$ cat config.mk
export PLATFORM = asap7
export DESIGN_NAME = pipe_stage_skid
export DESIGN_NICKNAME = d
export VERILOG_FILES = /design/src/rtl/pipe_pkg.sv /design/src/rtl/dff.sv /design/src/rtl/pipe_stage_skid.sv
export SDC_FILE = /design/constraint.sdc
export NUM_CORES = 1
export LEC_CHECK = 0
export ABC_AREA = 1
export BUFFER_PORTS_ARGS = -buffer_cell BUFx4_ASAP7_75t_R
export CAP_MARGIN = 25
export CORE_MARGIN = 2
export CORE_UTILIZATION = 51
export CORNER = WC
export CTS_CLUSTER_DIAMETER = 25
export DETAILED_ROUTE_END_ITERATION = 16
export PLACE_DENSITY = 0.74
export SLEW_MARGIN = 0
export SYNTH_ARGS = -nofsm -noshare
export SYNTH_HDL_FRONTEND = slang
export SYNTH_SLANG_ARGS = --single-unit
$ cat constraint.sdc
# times in ps, capacitances in fF
create_clock -name clk -period 510 [get_ports clk]
set_clock_uncertainty 15 [all_clocks]
set_input_delay 76.5 -clock clk [delete_from_list [all_inputs] [get_ports clk]]
set_output_delay 76.5 -clock clk [all_outputs]
set_load 2 [all_outputs]
$ cat src/rtl/pipe_pkg.sv
// Shared types for the skid-buffered pipeline stage: occupancy state and its
// two-bit encoding.
package pipe_pkg;

    localparam int OCC_W = 2;

    typedef enum logic [OCC_W-1:0] {
        ST_EMPTY = 2'd0,
        ST_ONE   = 2'd1,
        ST_TWO   = 2'd2
    } pipe_state_e;

    // The state encoding doubles as the number of held entries.
    function automatic logic [OCC_W-1:0] occ_of(input pipe_state_e s);
        return s;
    endfunction

endpackage

$ cat src/rtl/dff.sv
// Enabled D flip-flop with synchronous active-high reset to a fixed value.
module dff #(
    parameter int               WIDTH     = 1,
    parameter logic [WIDTH-1:0] RESET_VAL = '0
) (
    input  logic             clk,
    input  logic             rst,
    input  logic             en,
    input  logic [WIDTH-1:0] d,
    output logic [WIDTH-1:0] q
);

    always_ff @(posedge clk) begin
        if (rst) begin
            q <= RESET_VAL;
        end else if (en) begin
            q <= d;
        end
    end

endmodule

$ cat src/rtl/pipe_stage_skid.sv
// Valid/ready pipeline stage with a one-entry skid register so in_ready never
// depends combinationally on out_ready; stall freezes, flush empties.
module pipe_stage_skid
    import pipe_pkg::*;
#(
    parameter int               WIDTH     = 32,
    parameter logic [WIDTH-1:0] RESET_VAL = '0
) (
    input  logic             clk,
    input  logic             rst,
    input  logic             in_valid,
    output logic             in_ready,
    input  logic [WIDTH-1:0] in_data,
    output logic             out_valid,
    input  logic             out_ready,
    output logic [WIDTH-1:0] out_data,
    input  logic             stall,
    input  logic             flush,
    output logic [OCC_W-1:0] occupancy
);

    pipe_state_e      state_q, state_d;
    logic [OCC_W-1:0] occ_q;
    logic             main_en, skid_en;
    logic [WIDTH-1:0] main_d, main_q, skid_q;
    logic             accept, drain;

    assign in_ready  = (state_q != ST_TWO) & ~stall & ~flush & ~rst;
    assign out_valid = (state_q != ST_EMPTY) & ~stall & ~rst;
    assign accept    = in_valid & in_ready;
    assign drain     = out_valid & out_ready;

    always_comb begin
        state_d = state_q;
        main_en = 1'b0;
        skid_en = 1'b0;
        main_d  = in_data;
        if (flush) begin
            state_d = ST_EMPTY;
        end else begin
            unique case (state_q)
                ST_EMPTY: begin
                    if (accept) begin
                        main_en = 1'b1;
                        state_d = ST_ONE;
                    end
                end
                ST_ONE: begin
                    if (accept && drain) begin
                        main_en = 1'b1;
                    end else if (accept) begin
                        skid_en = 1'b1;
                        state_d = ST_TWO;
                    end else if (drain) begin
                        state_d = ST_EMPTY;
                    end
                end
                ST_TWO: begin
                    // in_ready is low here, so only the skid entry can advance.
                    if (drain) begin
                        main_en = 1'b1;
                        main_d  = skid_q;
                        state_d = ST_ONE;
                    end
                end
                default: state_d = ST_EMPTY;
            endcase
        end
    end

    always_ff @(posedge clk) begin
        if (rst) begin
            state_q <= ST_EMPTY;
            occ_q   <= '0;
        end else begin
            state_q <= state_d;
            occ_q   <= occ_of(state_d);
        end
    end

    for (genvar gi = 0; gi < WIDTH; gi++) begin : g_bit
        dff #(.WIDTH(1), .RESET_VAL(RESET_VAL[gi])) u_main (
            .clk (clk),
            .rst (rst),
            .en  (main_en),
            .d   (main_d[gi]),
            .q   (main_q[gi])
        );
        dff #(.WIDTH(1), .RESET_VAL(RESET_VAL[gi])) u_skid (
            .clk (clk),
            .rst (rst),
            .en  (skid_en),
            .d   (in_data[gi]),
            .q   (skid_q[gi])
        );
    end

    assign out_data  = main_q;
    assign occupancy = occ_q;

endmodule
; ---- Word-level counts from Yosys, hierarchy flattened
; Cells that the tools add are included.
[word_totals]
register_bits = 66
inputBits = 38
output_inout_bits = 36
wordCells = 104
[op_classes]
eq_ne = 7
n_mux = 17
n_bitwise = 10
n_reduce_logical = 5
[ops]
columns = cell, count
row1 = $mux 32, 3
row2 = $mux 2, 5
row3 = $ne 2x2->1 const B, 4
row4 = $and 1x1->1, 7
row5 = $mux 1, 7
row6 = $pmux 2 s3, 1
row7 = $reduce_and 4->1, 1
row8 = $ne 3x3->1 const B, 1
row9 = $not 1->1, 3
row10 = $pmux 1 s3, 1
row11 = $eq 2x1->1 const B, 1
row12 = $eq 2x2->1 const B, 1
row13 = $logic_not 2->1, 1
row14 = $reduce_bool 2->1, 1
row15 = $reduce_or 2->1, 1
row16 = $logic_and 1x1->1, 1

; ---- Logic depth before layout (Yosys ltp)
[depth]
depth_word = 9
depth_mapped = 10
mapped_depth_nobuf = 8

; ---- By module
; Synthesis repeated with hierarchy kept, for this count alone.
[hier_totals]
hier_cells = 525
area_unflattened_um2 = 64.342
[by_module_without_submodules]
columns = module, instances, cells_each, area_per_inst_um2, seq_area_each_um2
row1 = dff, 64, 6, 0.802, 0.292
row2 = pipe_stage_skid, 1, 141, 13.020, 0.583

; ---- Least setup slack after synthesis
; OpenSTA, ideal clock, no wires.
[synth_timing]
path_kind = register -> register
startpoint = reg occupancy[0] (netlist name)
endpoint = reg g_bit[10].u_main.q
setup_time_ps = 30.0
arrival_time_ps = 374.4
required_time_ps = 465.0
slack_ps = 90.6
path_stages_with_launch = 9
path_buffers = 2
period_less_slack_ps = 419.4
cell_sequence = DFFHQNx1 BUFx12f INVx5 OAI21x1 NOR3x1 OAI21x1 BUFx6f NOR2x2 NOR2x2
[synth_lines]
columns = element, line
row1 = "end signal, assigned", dff.sv:15  ; q <= RESET_VAL;
row2 = "end signal, assigned", dff.sv:17  ; q <= d;
row3 = "end, declared", dff.sv:10  ; output logic [WIDTH-1:0] q

==> results.sh <==
export IMPL_synth_comb_area_leader="compound AO/OA/AOI/OAI gates"
export IMPL_drive_above_1_share_pct=27.2
export IMPL_hp_class="in -> reg"
export IMPL_portBuffers=73
export IMPL_dp_cells=608
export IMPL_start_kind="register"
export IMPL_boundaryPins=74
export IMPL_root_buffer="BUFx4"
export IMPL_fin_crit_sh_pct=95.3
export IMPL_crit_chain="NAND2x2 > NAND3x2 > BUFx5 > NAND2x1 > BUFx5 > OAI21x1 > AOI21x1"
export IMPL_vias=3985
export IMPL_dieArea_sq_um=230
export IMPL_final_hold_viol_count=0
export IMPL_fp_dieW_um=15.2
export IMPL_fp_dieH_um=15.2
export IMPL_netlist_instances=504
export IMPL_crit_path_frequent_cell="BUFx5"
export IMPL_path_class="reg -> reg"
export IMPL_std_cell_rows=40
export IMPL_cp_buffers_inverters=2
export IMPL_synth_simple_area_share_pct=23.9
export IMPL_nets=577
export IMPL_synth_top_area_share_pct=30.3
export IMPL_end_kind="register"
export IMPL_yosysMostFrequentCell="OAI21x1"
export IMPL_antennaDiodeCount=0
export IMPL_cp_top_family="buffers and inverters"
export IMPL_stdcell_count=624
export IMPL_pre_cts_ws_ps=26.8
export IMPL_design_area_sq_um=71.5
export IMPL_synthXorXnorAreaFrac_pct=0
export IMPL_max_slew_margin_pct=31.8
export IMPL_clock_fmax_ghz=2.06
export IMPL_ys_flop_type="DFFHQNx1"
export IMPL_rsz0062_at_grt="no"
export IMPL_synth_seq_cells=66
export IMPL_setup_viol_count_final=0
export IMPL_placed_cell_area_sq_um=69.6
export IMPL_status="finished clean"
export IMPL_avgSynthCellArea_sq_um=0.126
export IMPL_vdd_ir_drop_max_mv=2.60
export IMPL_ys_top_cells_by_count="OAI21x1 (133), INVx1 (75), DFFHQNx1 (66)"
export IMPL_tns_ps=0
export IMPL_worstPathRequired_ps=561
export IMPL_detail_route_antenna_nets=0
export IMPL_syn_nets=542
export IMPL_cts_sinks=66
export IMPL_track_usage_pct=6.49
export IMPL_cts_buffer_depth=2
export IMPL_ys_types=21
export IMPL_synth_area_leaders="DFFHQNx1 (30%), OAI21x1 (24%), NAND3x1 (8.8%), NOR2x1 (6.6%), AOI21x1 (6.4%)"
export IMPL_start_util_pct=53.2
export IMPL_grt_max_degree=35
export IMPL_ys_async_sr_fraction_pct=0
export IMPL_drv_cap=0
export IMPL_slowest_stage="DFFHQNx2"
export IMPL_worstSkewPairLatency_ps=93
export IMPL_p_per_area_nw_per_um2=3500
export IMPL_grt_pass1_vias=3847
export IMPL_place_congestion=0.511
export IMPL_arrival_ps=537
export IMPL_syn_cell_area_sq_um=63.6
export IMPL_dr_pass1_iters=3
export IMPL_core_area_sq_um=120
export IMPL_cts_tree="built"
export IMPL_fin_crit_ps=486
export IMPL_worst_slew_pin_slew_ps=218
export IMPL_yosys_warnings=1
export IMPL_synthAdderAreaFrac_pct=0
export IMPL_slew_viol_final=0
export IMPL_seq_area_frac_synth_pct=30.3
export IMPL_area_growth_synth_to_final_pct=12.5
export IMPL_wire_per_inst_um=1.87
export IMPL_grt_first_pass_wirelength_um=1950
export IMPL_yosysTopAreaCell="DFFHQNx1"
export IMPL_h_tree_depth=3
export IMPL_dp_hpwl_um=872
export IMPL_slowest_delay_ps=129
export IMPL_cts_buffers=9
export IMPL_critPathMaxFanout=34
export IMPL_synth_compound_area_share_pct=31.2
export IMPL_wl_um=1170
export IMPL_clkSlewWorstSetupHoldPaths_ps=37
export IMPL_via_per_inst=6.39
export IMPL_setup_ws_ps=23.9
export IMPL_leakagePower_uw=0.926
export IMPL_grt_overflow=0
export IMPL_drtIter0Drc=66
export IMPL_remaining_drc_errors=0
## final timing paths
| kind | endpoint | cells past startpoint | slack (ps) | start |
|---|---|---|---|---|
| max | g_bit[1].u_skid.q | 7 | 24 | occupancy[0] |
| min | g_bit[7].u_skid.q | 2 | 15 | rst |
| max reg2reg | g_bit[1].u_skid.q | 7 | 24 | occupancy[0] |
| min reg2reg | g_bit[26].u_main.q | 3 | 85 | g_bit[26].u_main.q |
## cell type report
cell class	instances	area (sq um)
multi-input combinational	292	35.0
fill	657	48.0
sequential	66	19.3
timing repair buffer	91	9.37
clock inverter	5	0.408
inverter	79	3.63
tap	80	2.33
clock buffer	11	1.47
## what timing repair did
item | CTS | global route
setup buffers | 0 | 0
hold buffers | 0 | 0
endpoints found under the setup margin | 0 | 9
resized for setup | 0 | 2
## placed cells by master, fill, tap and decap left out
| master | count |
|---|---|
| AND2x2 | 2 |
| NOR2x2 | 25 |
| INVx1 | 73 |
| OAI21x1 | 133 |
| BUFx5 | 7 |
| BUFx2 | 6 |
| INVx2 | 2 |
| DFFHQNx1 | 64 |
| NAND3x2 | 1 |
| NAND2x2 | 3 |
| OA211x2 | 1 |
| BUFx4 | 82 |
| OA21x2 | 1 |
| INVx3 | 7 |
| INVx5 | 1 |
| NAND3x1 | 35 |
| NAND2x1 | 6 |
| NOR3x1 | 2 |
| BUFx4f | 1 |
| DFFHQNx2 | 2 |
| INVx6 | 1 |
| BUFx6f | 4 |
| BUFx3 | 1 |
| BUFx24 | 1 |
| NOR2x1 | 48 |
| AOI21x1 | 35 |
## stage by stage
stage               hold slack, ps  power, uW  utilization, %
global placement              84.8        161            58.2
detailed placement            85.5        162            58.2
floorplan                     77.7        150               -
global route                  7.34        257            59.8
finish                        14.6        250            59.8
CTS                           10.9        252            59.8
## cell families (layout without fill, tap and decap cells)
kind of cell | after synthesis | after routing
AO/OA/AOI/OAI | 170 | 170
buffers and inverters | 146 | 186
AND/OR/NAND/NOR | 122 | 122
flip-flops | 66 | 66
## registers in the layout, summed over array words and instances (netlist names)
name            count
g_bit.u_main.q     32
g_bit.u_skid.q     32
occupancy           2
## power breakdown
group	internal (uW)	leakage [uW]	switching (uW)
clock network	46.7	0.0330	47.3
logic	12.9	0.726	20.0
registers	122	0.168	0.446
## metal layers
metal  GRT usage, %  wire, um  vias up
M1                -         -     1647
M2             14.6       467     2130
M3             11.7       529      160
M4             2.94       111       48
M5             2.69        56        0
M6                0         0        0
M7                0         0        -
Note: power is estimated with default switching activity, not from simulation.
